File: config.mk
export PLATFORM = ihp-sg13g2
export DESIGN_NAME = peg_pkt_xfr_fifo
export DESIGN_NICKNAME = d
export VERILOG_FILES = /design/src/rtl/peg_pkt_xfr_fifo.sv
export SDC_FILE = /design/constraint.sdc
export NUM_CORES = 1
export LEC_CHECK = 0
export BUFFER_PORTS_ARGS = -buffer_cell sg13g2_buf_2
export CAP_MARGIN = 15
export CORE_MARGIN = 17
export CORE_UTILIZATION = 45
export DETAILED_ROUTE_END_ITERATION = 7
export HOLD_SLACK_MARGIN = 0.1
export PLACE_DENSITY = 0.68
export SLEW_MARGIN = 10
export SYNTH_ARGS = -nofsm -noshare
export SYNTH_HDL_FRONTEND = slang
export SYNTH_SLANG_ARGS = --single-unit
File: constraint.sdc
create_clock -name clk -period 4.6 [get_ports clk]
set_clock_uncertainty 0.05 [all_clocks]
set_input_delay 0.23 -clock clk [delete_from_list [all_inputs] [get_ports clk]]
set_output_delay 0.23 -clock clk [all_outputs]
set_load 0.1 [all_outputs]
File: src/rtl/peg_pkt_xfr_fifo.sv
// Packet FIFO with framing check, registered show-ahead egress and optional store-and-forward.
// Storage holds {sop,eop,data}; fill_lvl and pkt_cnt include the word parked in the egress register.
module peg_pkt_xfr_fifo #(
  parameter int DATA_W = 16,
  parameter int DEPTH  = 16,
  parameter int SAF_EN = 0
) (
  input  logic                     clk,
  input  logic                     rst,
  input  logic                     ingr_sop,
  input  logic                     ingr_eop,
  input  logic                     ingr_valid,
  input  logic [DATA_W-1:0]        ingr_data,
  output logic                     ingr_ready,
  output logic                     egr_sop,
  output logic                     egr_eop,
  output logic                     egr_valid,
  output logic [DATA_W-1:0]        egr_data,
  input  logic                     egr_ready,
  output logic [$clog2(DEPTH):0]   fill_lvl,
  output logic [$clog2(DEPTH):0]   pkt_cnt,
  output logic                     frm_err,
  output logic                     ovsz_err
);
  localparam int ADDR_W = $clog2(DEPTH);
  localparam int CNT_W  = ADDR_W + 1;
  localparam int WORD_W = DATA_W + 2;
  localparam logic [CNT_W-1:0] FULL_LVL = CNT_W'(DEPTH);
  localparam logic [CNT_W-1:0] CNT_ZERO = '0;

  typedef enum logic {FRM_IDLE = 1'b0, FRM_IN_PKT = 1'b1} frm_state_e;

  logic [WORD_W-1:0] mem [DEPTH];

  frm_state_e        frm_q, frm_d;
  logic [ADDR_W-1:0] wr_ptr_q, wr_ptr_d, rd_ptr_q, rd_ptr_d;
  logic [CNT_W-1:0]  fill_q, fill_d, pkt_q, pkt_d, mem_pkt_q, mem_pkt_d;
  logic              head_part_q, head_part_d, alive_q;
  logic              egr_valid_q, egr_valid_d, egr_sop_q, egr_sop_d, egr_eop_q, egr_eop_d;
  logic [DATA_W-1:0] egr_data_q, egr_data_d;
  logic              frm_err_q, frm_err_d, ovsz_q, ovsz_d;

  logic              acc_s, wr_s, disc_s, egr_hs_s, elig_s, load_s, ovsz_hit_s;
  logic [CNT_W-1:0]  mem_cnt_s;
  logic [WORD_W-1:0] head_s;

  assign ingr_ready = alive_q && (fill_q != FULL_LVL);
  assign head_s     = mem[rd_ptr_q];
  assign egr_valid  = egr_valid_q;
  assign egr_sop    = egr_sop_q;
  assign egr_eop    = egr_eop_q;
  assign egr_data   = egr_data_q;
  assign fill_lvl   = fill_q;
  assign pkt_cnt    = pkt_q;
  assign frm_err    = frm_err_q;
  assign ovsz_err   = ovsz_q;

  // Ingress framing: decide whether an accepted word is stored or discarded
  always_comb begin
    acc_s  = ingr_valid && ingr_ready;
    frm_d  = frm_q;
    wr_s   = 1'b0;
    disc_s = 1'b0;
    if (acc_s) begin
      case (frm_q)
        FRM_IDLE: begin
          if (ingr_sop) begin
            wr_s  = 1'b1;
            frm_d = ingr_eop ? FRM_IDLE : FRM_IN_PKT;
          end else begin
            disc_s = 1'b1;
          end
        end
        FRM_IN_PKT: begin
          if (ingr_sop) begin
            disc_s = 1'b1;
          end else begin
            wr_s  = 1'b1;
            frm_d = ingr_eop ? FRM_IDLE : FRM_IN_PKT;
          end
        end
        default: frm_d = FRM_IDLE;
      endcase
    end else begin
      frm_d = frm_q;
    end
  end

  // Egress eligibility, egress register load and counter updates
  always_comb begin
    egr_hs_s   = egr_valid_q && egr_ready;
    mem_cnt_s  = fill_q - CNT_W'(egr_valid_q);
    // A full buffer with no complete packet can never finish in SAF mode: push it out cut-through
    ovsz_hit_s = (SAF_EN != 0) && (fill_q == FULL_LVL) && (pkt_q == CNT_ZERO);
    elig_s     = (mem_cnt_s != CNT_ZERO) &&
                 ((SAF_EN == 0) || (mem_pkt_q != CNT_ZERO) || head_part_q || ovsz_hit_s);
    load_s     = elig_s && (!egr_valid_q || egr_ready);

    egr_valid_d = egr_valid_q;
    egr_sop_d   = egr_sop_q;
    egr_eop_d   = egr_eop_q;
    egr_data_d  = egr_data_q;
    head_part_d = head_part_q;
    if (load_s) begin
      egr_valid_d = 1'b1;
      egr_sop_d   = head_s[DATA_W+1];
      egr_eop_d   = head_s[DATA_W];
      egr_data_d  = head_s[DATA_W-1:0];
      head_part_d = !head_s[DATA_W];
    end else if (egr_hs_s) begin
      egr_valid_d = 1'b0;
    end else begin
      egr_valid_d = egr_valid_q;
    end

    wr_ptr_d  = wr_s   ? wr_ptr_q + ADDR_W'(1) : wr_ptr_q;
    rd_ptr_d  = load_s ? rd_ptr_q + ADDR_W'(1) : rd_ptr_q;
    fill_d    = fill_q + CNT_W'(wr_s) - CNT_W'(egr_hs_s);
    pkt_d     = pkt_q + CNT_W'(wr_s && ingr_eop) - CNT_W'(egr_hs_s && egr_eop_q);
    mem_pkt_d = mem_pkt_q + CNT_W'(wr_s && ingr_eop) - CNT_W'(load_s && head_s[DATA_W]);
    frm_err_d = disc_s;
    ovsz_d    = ovsz_q || ovsz_hit_s;
  end

  // Storage array, not reset
  always_ff @(posedge clk) begin
    if (wr_s) begin
      mem[wr_ptr_q] <= {ingr_sop, ingr_eop, ingr_data};
    end
  end

  // State registers
  always_ff @(posedge clk or posedge rst) begin
    if (rst) begin
      frm_q       <= FRM_IDLE;
      wr_ptr_q    <= '0;
      rd_ptr_q    <= '0;
      fill_q      <= '0;
      pkt_q       <= '0;
      mem_pkt_q   <= '0;
      head_part_q <= 1'b0;
      alive_q     <= 1'b0;
      egr_valid_q <= 1'b0;
      egr_sop_q   <= 1'b0;
      egr_eop_q   <= 1'b0;
      egr_data_q  <= '0;
      frm_err_q   <= 1'b0;
      ovsz_q      <= 1'b0;
    end else begin
      frm_q       <= frm_d;
      wr_ptr_q    <= wr_ptr_d;
      rd_ptr_q    <= rd_ptr_d;
      fill_q      <= fill_d;
      pkt_q       <= pkt_d;
      mem_pkt_q   <= mem_pkt_d;
      head_part_q <= head_part_d;
      alive_q     <= 1'b1;
      egr_valid_q <= egr_valid_d;
      egr_sop_q   <= egr_sop_d;
      egr_eop_q   <= egr_eop_d;
      egr_data_q  <= egr_data_d;
      frm_err_q   <= frm_err_d;
      ovsz_q      <= ovsz_d;
    end
  end
endmodule
; Word level (Yosys, flattened, before mapping)
; Memory sizes are Yosys's and may differ from the RTL's. A register that Yosys moved wholly into a read port is not among the register bits.
; Cells that the tools add are included.
[classes]
add_sub_neg = 7
n_eq_ne = 1
n_mux = 14
n_bitwise = 1
reduce_logical = 10
[op_table]
columns = op, n
row1 = 5-bit by 1-bit subtractor with 5-bit output, 3
row2 = 1-bit 2-to-1 mux, 11
row3 = 5-bit by 1-bit adder with 5-bit output, 2
row4 = "4-bit by 1-bit adder with 4-bit output, second input constant", 2
row5 = 1-bit logical AND, 6
row6 = 1-bit case mux with 2 select lines, 3
row7 = "5-bit inequality test, second input constant", 1
row8 = 5-bit nonzero test, 1
row9 = 2-bit nonzero test, 1
row10 = 1-bit logical NOT, 1
row11 = 1-bit logical OR, 1
row12 = 1-bit NOT, 1
[totals]
register_bits = 22
ramBits = 288
in_bits = 22
output_inout_bits = 32
wordCells = 42
memories = 1
[memory_table]
columns = name, depth, word_bits, read_ports, rd_ports_with_merged_regs, wr, line_no
row1 = mem, 16, 18, 1, 1, 1, 33  ; logic [WORD_W-1:0] mem [DEPTH];

; Longest topological paths before layout
; Gate-level depths: netlist of run 1.
[logic_depth]
word_depth = 7
depth_mapped = 10
depth_no_buf = 5

; Worst setup path after synthesis of run 1
; No wires, ideal clock.
[synth_timing]
path_kind = flip-flop to flip-flop
startpoint = register fill_q[2] (netlist: fill_lvl[2])
endpoint = memory mem[15][10] (netlist bit)
setup_ps = 118
arrival_ps = 1685
required_time_ps = 4432
setup_slack_ps = 2747
path_stages_with_launch = 11
path_buffers = 5
synth_period_minus_slack_ps = 1853
cell_sequence = dfrbpq_1 > buf_16 > nor4_2 > a221oi_1 > buf_4 > and3_2 > buf_8 > nand3_1 > buf_8 > buf_16 > mux2_1
[synth_via]
elab_chain_len = 6
[synth_rtl]
columns = item, line_no
row1 = start: declaration, 37  ; logic [CNT_W-1:0] fill_q, fill_d, pkt_q, pkt_d, mem_pkt_q, mem_pkt_d;
row2 = start signal: assignment, 153  ; fill_q <= fill_d;
row3 = 5-bit inequality test, 47  ; assign ingr_ready = alive_q && (fill_q != FULL_LVL);
row4 = 1-bit logical AND, 47
row5 = 1-bit logical AND, 60  ; acc_s = ingr_valid && ingr_ready;
row6 = 1-bit 2-to-1 mux, 64  ; if (acc_s) begin
row7 = 1-bit 2-to-1 mux, 127  ; if (wr_s) begin
row8 = 1-bit 2-to-1 mux (implied by the code), 128  ; mem[wr_ptr_q] <= {ingr_sop, ingr_eop, ingr_data};
row9 = end: declaration, 33
; Every way passes these cells.

; Worst setup path in the final report of run 1
[layout_timing]
startpoint = register fill_q[3] (netlist: fill_lvl[3])
endpoint = memory mem[13][7] (netlist bit)
; Same word-level chain as after synthesis.

==> results of run 1 <==
==> worst paths after layout <==
kind / endpoint / cells after the start
max in group asynchronous: egr_data[11] / 4
min in group asynchronous: egr_valid / 2
hold reg to reg: pkt_cnt[4] / 1
setup / recovery: mem[13][7] / 7
hold / removal: frm_err / 4
setup reg to reg: mem[13][7] / 7
==> metal layers <==
layer / GRT usage (%) / vias up / wire length (um)
Metal1: - / 4450 / -
Metal4: 0 / 0 / 175
Metal5: 0 / - / 0
Metal3: 12.22 / 42 / 20570
Metal2: 18.11 / 3869 / 24210
==> flip-flops by register name, summed over array words and instances, names as in the netlist <==
| name | count |
|---|---|
| frm_err | 1 |
| rd_ptr_q | 4 |
| egr_eop | 1 |
| frm_q | 1 |
| alive_q | 1 |
| wr_ptr_q | 4 |
| pkt_cnt | 5 |
| egr_data | 16 |
| egr_sop | 1 |
| mem | 288 |
| fill_lvl | 5 |
| egr_valid | 1 |
==> synthesized netlist by cell type (all sizes together) <==
cell / instances / area [um2]
nor2: 9 / 65.32
tiehi: 1 / 7.258
nor2b: 9 / 81.65
a221oi: 1 / 14.52
and2: 10 / 90.72
buf: 111 / 1433
a21o: 1 / 12.70
nand2b: 3 / 27.22
nand2: 38 / 275.8
dfrbpq: 328 / 16070
xnor2: 16 / 232.2
o21ai: 2 / 18.14
nand3: 6 / 54.43
and4: 1 / 14.52
inv: 5 / 27.22
nor3: 4 / 36.29
or3: 2 / 25.40
and3: 4 / 50.80
xor2: 4 / 58.06
nor4: 3 / 43.55
tielo: 1 / 7.258
mux4: 72 / 2743
mux2: 306 / 5552
a22oi: 40 / 433.9
a21oi: 8 / 72.58
==> placed cells by master (no fill, tap or decap), types with 5 or more instances in the layout <==
| cell | n |
|---|---|
| a21oi_1 | 8 |
| a22oi_1 | 40 |
| and2_1 | 10 |
| buf_1 | 112 |
| buf_16 | 48 |
| buf_2 | 52 |
| buf_8 | 9 |
| dfrbpq_1 | 328 |
| dlygate4sd3_1 | 14 |
| inv_1 | 5 |
| mux2_1 | 306 |
| mux4_1 | 72 |
| nand2_1 | 38 |
| nand3_1 | 6 |
| nor2_1 | 9 |
| nor2b_1 | 9 |
| tiehi | 289 |
| xnor2_1 | 16 |
==> layout make-up <==
cell class,count,area share [%]
clock buffers,57,7.466
inverters,5,0.08503
multi-input cells,539,30.94
flip-flops and latches,328,50.20
tie cells,290,6.576
repair buffers,178,4.728
==> metrics by stage <==
stage | instances | hold slack (ps)
floorplan | 1273 | 236.8
global placement | 1326 | 224.4
detailed placement | 1326 | 222.7
CTS | 1397 | 169.3
global route | 1397 | 184.2
finish | 1397 | 199.6
==> where the power goes <==
group	switching (uW)	internal, uW
combinational	1170	1310
clock	844	1650
sequential	316	5050
total	2330	8010
==> logic make-up after synthesis <==
| family | count (synthesis) |
|---|---|
| DFF | 328 |
| buffers and inverters | 116 |
| xor gates and xnor gates | 20 |
| other | 2 |
| AOI/OAI and AO/OA | 52 |
| and+or+nand+nor | 89 |
| muxes | 378 |
==> worst register-to-register path: stages, from the launching register on <==
cell      delay [ps]
dfrbpq_1         260
nor4_2           100
a221oi_1         320
and2_1           200
nand3_1          360
buf_1            270
buf_1            250
mux2_1           180
==> timing repair <==
item | in CTS | in global routing
hold buffers | 14 | 0
setup buffers | 0 | 0
endpoints found under the setup margin | 0 | 0
hold endpoints to repair | 35 | 0
==> flow_summary.json, run 1 <==
{
  "dp_hpwl_um": 32150,
  "p_per_area_nw_per_um2": 322.9,
  "numClockSinks": 328,
  "path_buf_inv": 2,
  "clk_latency_ps": 320,
  "taps": 0,
  "cts_buffers": 50,
  "synth_xor_area_share_pct": 1.058,
  "cp-start-kind": "flip-flop",
  "ir_drop_mv": 6.933,
  "cts_resized": 0,
  "grt_overflow": 0,
  "io-pin-count": 54,
  "status": "finished, final reports clean",
  "die_h_um": 281.0,
  "path_class": "flip-flop to flip-flop",
  "vias_per_cell": 5.985,
  "final_hold_viol_count": 0,
  "yosysWarnings": 1,
  "syn_area_um2": 27450,
  "synth.area.mux_share_pct": 30.22,
  "setup_viol": 0,
  "period_needed_ps": 2125,
  "tightestPinTransition_ps": 620.3,
  "antenna_left": 0,
  "drt_iter0_markers": 296,
  "fill_cells": 3036,
  "avgSynthCellArea_um2": 27.87,
  "drv_slew": 0,
  "portBuffers": 52,
  "ctsHtreeMaxLevel": 3,
  "synth_compound_area_share_pct": 2.011,
  "grt_pass1_vias": 9322,
  "drt-total-wl_um": 44950,
  "worstPathRequired_ps": 4750,
  "critPathArrivalTime_ps": 2270,
  "chipWidth_um": 281.0,
  "hold_path.class": "input port to flip-flop",
  "max_stage_delay_ps": 360,
  "rsz0062_at_grt": "false",
  "synth_cells": 985,
  "cellLeakagePower_uw": 1.946,
  "relSlewSlack_pct": 75.26,
  "finalPower_uw": 10340,
  "min_from": "ingr_valid",
  "tns_ps": 0,
  "crit_path_frequent_cell": "buf_1",
  "ys_ff_latch": 328,
  "final_area_um2": 32010,
  "multi_input_area_um2": 9905,
  "cts_tree": "done",
  "timing.final.ws_setup_ps": 2475,
  "gp_congestion": 0.4712,
  "core_um2": 59570,
  "grt_start_max_net_pins": 9,
  "clk_pin_slew_worst_paths_ps": 30,
  "synth_comb_area_leader": "multiplexers",
  "design.die.area_um2": 78950,
  "max_freq_ghz": 0.4707,
  "first_pass_iters": 4,
  "wl_per_cell_um": 32.18,
  "antenna_found_initial": 0,
  "initial_utilization_pct": 46.08,
  "seq_area_um2": 16070,
  "cts_buffer_depth": 3,
  "crit_family": "simple AND/OR/NAND/NOR gates",
  "synthToLayoutAreaGrowth_pct": 16.61,
  "grt_usage_pct": 7.435,
  "drc": 0,
  "rows": 64,
  "fin_nets": 1414,
  "grt_pass1_wl_um": 68590,
  "synth-simple-area-share_pct": 2.790,
  "fin_crit_sh_pct": 46.19,
  "vias": 8361,
  "diodes": 0,
  "timing.rr.start": "fill_lvl[3]",
  "cap_violations": 0,
  "dpl_cell_area_um2": 29390,
  "final_layout_size_suffix_gt1_share_pct": 7.946,
  "worstSetupStartpoint": "fill_lvl[3]",
  "yosysSeqAreaShare_pct": 58.54,
  "cts_root_buf": "buf_8",
  "r2r_slack_ps": 2480,
  "path_max_fanout": 7,
  "synth_cell_types": 31,
  "cp_cell_sequence": "nor4_2 -> a221oi_1 -> and2_1 -> nand3_1 -> buf_1 -> buf_1 -> mux2_1",
  "post-route-util_pct": 53.73,
  "place_ws_ps": 2460,
  "drv_fanout": 0,
  "worst_setup_path_end_kind": "flip-flop",
  "cp_slowest_cell": "nand3_1"
}
(Power assumes the default switching activity.)
==> inputs of run 2 (changes only) <==
--- a/config.mk
+++ b/config.mk
@@ -11,7 +11,7 @@
 export CORE_UTILIZATION = 45
 export DETAILED_ROUTE_END_ITERATION = 7
 export HOLD_SLACK_MARGIN = 0.1
-export PLACE_DENSITY = 0.68
+export PLACE_DENSITY = 0.71
 export SLEW_MARGIN = 10
 export SYNTH_ARGS = -nofsm -noshare
 export SYNTH_HDL_FRONTEND = slang
==> constraint.sdc (replaced) <==
create_clock -name clk -period 1.7 [get_ports clk]
set_clock_uncertainty 0.05 [all_clocks]
set_input_delay 0.085 -clock clk [delete_from_list [all_inputs] [get_ports clk]]
set_output_delay 0.085 -clock clk [all_outputs]
set_load 0.1 [all_outputs]
==> flow_summary.json, run 2 (synthesis gave the netlist of run 1 again) <==
{
  "vias": 8549,
  "io-pin-count": 54,
  "instances_no_fill": 1439,
  "antenna_left": 0,
  "design.die.area_um2": 78950,
  "rsz0062_at_grt": "true",
  "p_clk_share_pct": 24.0,
  "wl_per_cell_um": 32.10,
  "status": "finished, final reports clean",
  "taps": 0,
  "path_class": "input port to flip-flop",
  "p_per_area_nw_per_um2": 864.1,
  "dp_hpwl_um": 33970,
  "gp_congestion": 0.4589,
  "fin_crit_sh_pct": 94.92,
  "tightestPinTransition_ps": 335.7,
  "worstPathRequired_ps": 1850,
  "cp_slowest_cell": "dlygate4sd3_1",
  "die_h_um": 281.0,
  "final_hold_viol_count": 0,
  "p_seq_share_pct": 51.6,
  "initial_utilization_pct": 46.08,
  "ir_drop_mv": 11.48,
  "switching_share_pct": 22.71,
  "clk_pin_slew_worst_paths_ps": 30,
  "drv_slew": 0,
  "fin_nets": 1456,
  "fill_cells": 2952,
  "portBuffers": 52,
  "period_needed_ps": 1614,
  "cts_root_buf": "buf_8",
  "vias_per_cell": 5.941,
  "switching_power_uw": 6406,
  "cts_buffers": 50,
  "cts_tree": "done",
  "crit_path_frequent_cell": "buf_2",
  "synthToLayoutAreaGrowth_pct": 18.91,
  "critPathArrivalTime_ps": 1760,
  "intPower_uw": 21790,
  "numClockSinks": 328,
  "grt_pass1_vias": 9660,
  "path_max_fanout": 8,
  "grt_usage_pct": 7.643,
  "cp-start-kind": "input port",
  "drt_iter0_markers": 379,
  "drt-total-wl_um": 46200,
  "antenna_found_initial": 0,
  "dp.cells": 1357,
  "cts_buffer_depth": 3,
  "chipWidth_um": 281.0,
  "core_um2": 59570,
  "tns_ps": 0,
  "worst_setup_path_end_kind": "flip-flop",
  "drc": 0,
  "min_from": "ingr_valid",
  "relSlewSlack_pct": 86.61,
  "worstSetupStartpoint": "ingr_sop",
  "hold_path.class": "input port to flip-flop",
  "final_area_um2": 32640,
  "grt_pass1_wl_um": 70730,
  "rr_worst_depth": 7,
  "final_cell_mix": "324 x dfrbpq_1, 306 x mux2_1, 289 x tiehi",
  "cellLeakagePower_uw": 1.927,
  "power.share.combinational_pct": 24.5,
  "setup_viol": 0,
  "final_common_cell": "dfrbpq_1",
  "finalPower_uw": 28200,
  "cap_violations": 0,
  "timing.rr.start": "frm_q",
  "ctsHtreeMaxLevel": 3,
  "max_stage_delay_ps": 370,
  "hold_ws_ps": 133.7,
  "rows": 64,
  "drv_fanout": 0,
  "cp_cell_sequence": "dlygate4sd3_1 -> buf_2 -> nand2b_1 -> a221oi_1 -> buf_2 -> and2_1 -> nand2_1 -> buf_2 -> mux2_1",
  "diodes": 0,
  "grt_overflow": 0,
  "clk_latency_ps": 320,
  "largest_register_ffs": 288,
  "grt_start_max_net_pins": 9,
  "dpl_cell_area_um2": 29800,
  "holdPathStages": 5,
  "max_freq_ghz": 0.6197,
  "first_pass_iters": 4,
  "regMostFlops": "mem",
  "final_layout_size_suffix_gt1_share_pct": 12.37
}
## run 2: final timing paths
path                       slack (ps)            to
setup / recovery                   90     mem[4][2]
hold / removal                    130    pkt_cnt[0]
setup reg to reg                  120     mem[4][2]
hold reg to reg                   230    pkt_cnt[4]
max in group asynchronous        1070  egr_data[14]
min in group asynchronous         180   egr_data[9]
## run 2: layer usage
layer	GRT usage [%]	wire (um)
Metal2	18.15	24470
Metal3	12.73	21090
Metal5	0	0
Metal4	0.2486	635
## run 2: stage by stage
stage               setup slack [ps]  utilization, %
floorplan                      30.92               -
global placement              -17.78           50.03
detailed placement            -20.25           50.03
CTS                            3.590           54.71
global route                  -10.68           54.79
finish                         86.30           54.79
## run 2: timing repair
| action | in CTS | in global routing |
|---|---|---|
| hold buffers | 22 | 0 |
| pin swaps | 1 | 1 |
| hold endpoints to repair | 145 | 0 |
| gates resized for setup | 1 | 17 |
| setup buffers | 3 | 0 |
| setup endpoints to repair | 15 | 116 |
## run 2: critical path: cells and delay by family
kind / cells / cell delay, ps
AOI/OAI and AO/OA: 1 / 220
buffers and inverters: 4 / 860
muxes: 1 / 170
and+or+nand+nor: 3 / 410
## run 2: cell type report
type,count,area (um2),share of cell area [%]
multi-input cells,539,9916,30.38
flip-flops and latches,328,16080,49.25
inverters,5,27.22,0.08338
tie cells,290,2105,6.448
clock buffers,57,2390,7.321
repair buffers,220,2126,6.515
## run 2: power groups by stage
| stage | registers [uW] | logic, uW | clock network [uW] |
|---|---|---|---|
| floorplan | 15400 | 4660 | 0 |
| global placement | 14600 | 6800 | 0 |
| detailed placement | 14600 | 6870 | 0 |
| CTS | 14600 | 6950 | 6830 |
| global route | 14700 | 7310 | 7100 |
| finish | 14500 | 6900 | 6760 |
==> inputs of run 3 (changes only) <==
==> constraint.sdc (replaced) <==
create_clock -name clk -period 1.4 [get_ports clk]
set_clock_uncertainty 0.05 [all_clocks]
set_input_delay 0.07 -clock clk [delete_from_list [all_inputs] [get_ports clk]]
set_output_delay 0.07 -clock clk [all_outputs]
set_load 0.1 [all_outputs]
==> flow_summary.json, run 3 (synthesis gave the netlist of run 1 again) <==
{
  "status": "complete, but fails checks",
  "violations": "setup timing",
  "hold_path.class": "input port to asynchronous set/reset pin",
  "antenna_found_initial": 0,
  "relSlewSlack_pct": 86.96,
  "final_common_cell": "dfrbpq_1",
  "first_pass_iters": 4,
  "rows": 64,
  "wl_per_cell_um": 32.57,
  "p_per_area_nw_per_um2": 1014,
  "diodes": 0,
  "drc": 0,
  "gp_congestion": 0.4740,
  "setup_viol": 289,
  "cts_buffers": 50,
  "numClockSinks": 328,
  "cap_violations": 0,
  "cp_cell_sequence": "nand2b_1 -> a221oi_1 -> buf_8 -> and3_2 -> nand3_1 -> buf_8 -> buf_16 -> mux2_1",
  "critPathArrivalTime_ps": 1700,
  "grt_start_max_net_pins": 9,
  "cp-start-kind": "flip-flop",
  "grt_usage_pct": 7.890,
  "timing.final.ws_setup_ps": -161.2,
  "path_max_fanout": 5,
  "largest_register_ffs": 288,
  "clk_pin_slew_worst_paths_ps": 30,
  "final_hold_viol_count": 0,
  "rsz0062_at_grt": "true",
  "r2r_slack_ps": -160,
  "worst_setup_path_end_kind": "flip-flop",
  "fin_nets": 1488,
  "core_um2": 59570,
  "design.die.area_um2": 78950,
  "drv_slew": 0,
  "initial_utilization_pct": 46.08,
  "cts_buffer_depth": 3,
  "regMostFlops": "mem",
  "drt_iter0_markers": 369,
  "ir_drop_mv": 15.93,
  "period_needed_ps": 1561,
  "synthToLayoutAreaGrowth_pct": 24.61,
  "io-pin-count": 54,
  "antenna_left": 0,
  "grt_pass1_wl_um": 72530,
  "chipWidth_um": 281.0,
  "drv_fanout": 0,
  "max_stage_delay_ps": 280,
  "path_class": "flip-flop to flip-flop",
  "final_layout_size_suffix_gt1_share_pct": 16.59,
  "drt-total-wl_um": 47910,
  "tightestPinTransition_ps": 326.8,
  "cellLeakagePower_uw": 1.874,
  "clk_latency_ps": 320,
  "crit_path_frequent_cell": "buf_8",
  "grt_pass1_vias": 9558,
  "portBuffers": 52,
  "vias_per_cell": 5.844,
  "worstPathRequired_ps": 1540,
  "cts_tree": "done",
  "dp_hpwl_um": 34170,
  "final_cell_mix": "322 x dfrbpq_1, 306 x mux2_1, 289 x tiehi",
  "cts_root_buf": "buf_8",
  "grt_overflow": 0,
  "vias": 8597,
  "post-route-util_pct": 57.42,
  "die_h_um": 281.0,
  "max_freq_ghz": 0.6405,
  "hold_ws_ps": 117.6,
  "taps": 0,
  "fin_crit_sh_pct": 111.5,
  "ctsHtreeMaxLevel": 3,
  "cp_slowest_cell": "a221oi_1"
}
## run 3: cell types whose count changed in the layout (fill, tap and decap cells not counted), sizes merged
cell | previous run | this run
buf | 255 | 288
dlygate4sd3 | 22 | 21
## run 3: power by group
group / total (uW) / switching, uW / internal [uW]
Sequential: 17600 / 1020 / 16600
Clock: 8200 / 2780 / 5420
Combinational: 8850 / 4080 / 4770
## run 3: what timing repair did
item                                    CTS  global route
pin swaps                                 4             2
endpoints found under the setup margin  287           317
gates resized for setup                  66            29
setup buffers                            15             7
hold endpoints to repair                228             2
hold buffers                             21             1
## run 3: per-stage QoR
stage / area (um2) / total power, uW / std cells / TNS [ps] / worst slack (ps)
2_1_floorplan: 29870 / 24390 / 1273 / -28790 / -218.1
3_3_place_gp: 30500 / 26280 / 1376 / -27220 / -201.3
3_5_place_dp: 30500 / 26430 / 1376 / -25960 / -208.8
4_1_cts: 33980 / 34750 / 1467 / -24340 / -131.9
5_1_grt: 34200 / 35790 / 1471 / -64010 / -294.0
6_report: 34200 / 34670 / 1471 / -23910 / -161.2
## run 3: per-layer routing
metal | track usage (%) | routed length, um | part of all wire [%] | vias to the layer above
Metal2 | 19.51 | 26130 | 55 | 3935
Metal4 | 0 | 232 | 0.48 | 0
Metal5 | 0 | 0 | 0 | -
Metal1 | - | - | - | 4603
Metal3 | 12.74 | 21550 | 45 | 59
## run 3: area by class of cell
cell class / count / area, um2
fill: 2835 / 25370
sequential: 328 / 16080
multi-input combinational: 539 / 9966
timing repair buffer: 252 / 3636
clock buffer: 57 / 2390
tie: 290 / 2105
inverter: 5 / 27.22
## run 3: final timing paths
path,start,endpoint,cells past startpoint
worst min register to register,pkt_cnt[4],pkt_cnt[4],1
worst max register to register,frm_q,mem[15][7],8
min in group clk,ingr_valid,frm_q,6
worst min-delay path,rst,fill_lvl[2],2
max in group asynchronous,rst,egr_data[13],4
worst max-delay path,frm_q,mem[15][7],8
## run 3: critical path: cells and delay by family (launching register included)
family          cells  cell delay (ps)
simple gates        3              400
mux                 1              140
compound gates      1              280
flops               1              190
buf+inv             3              380
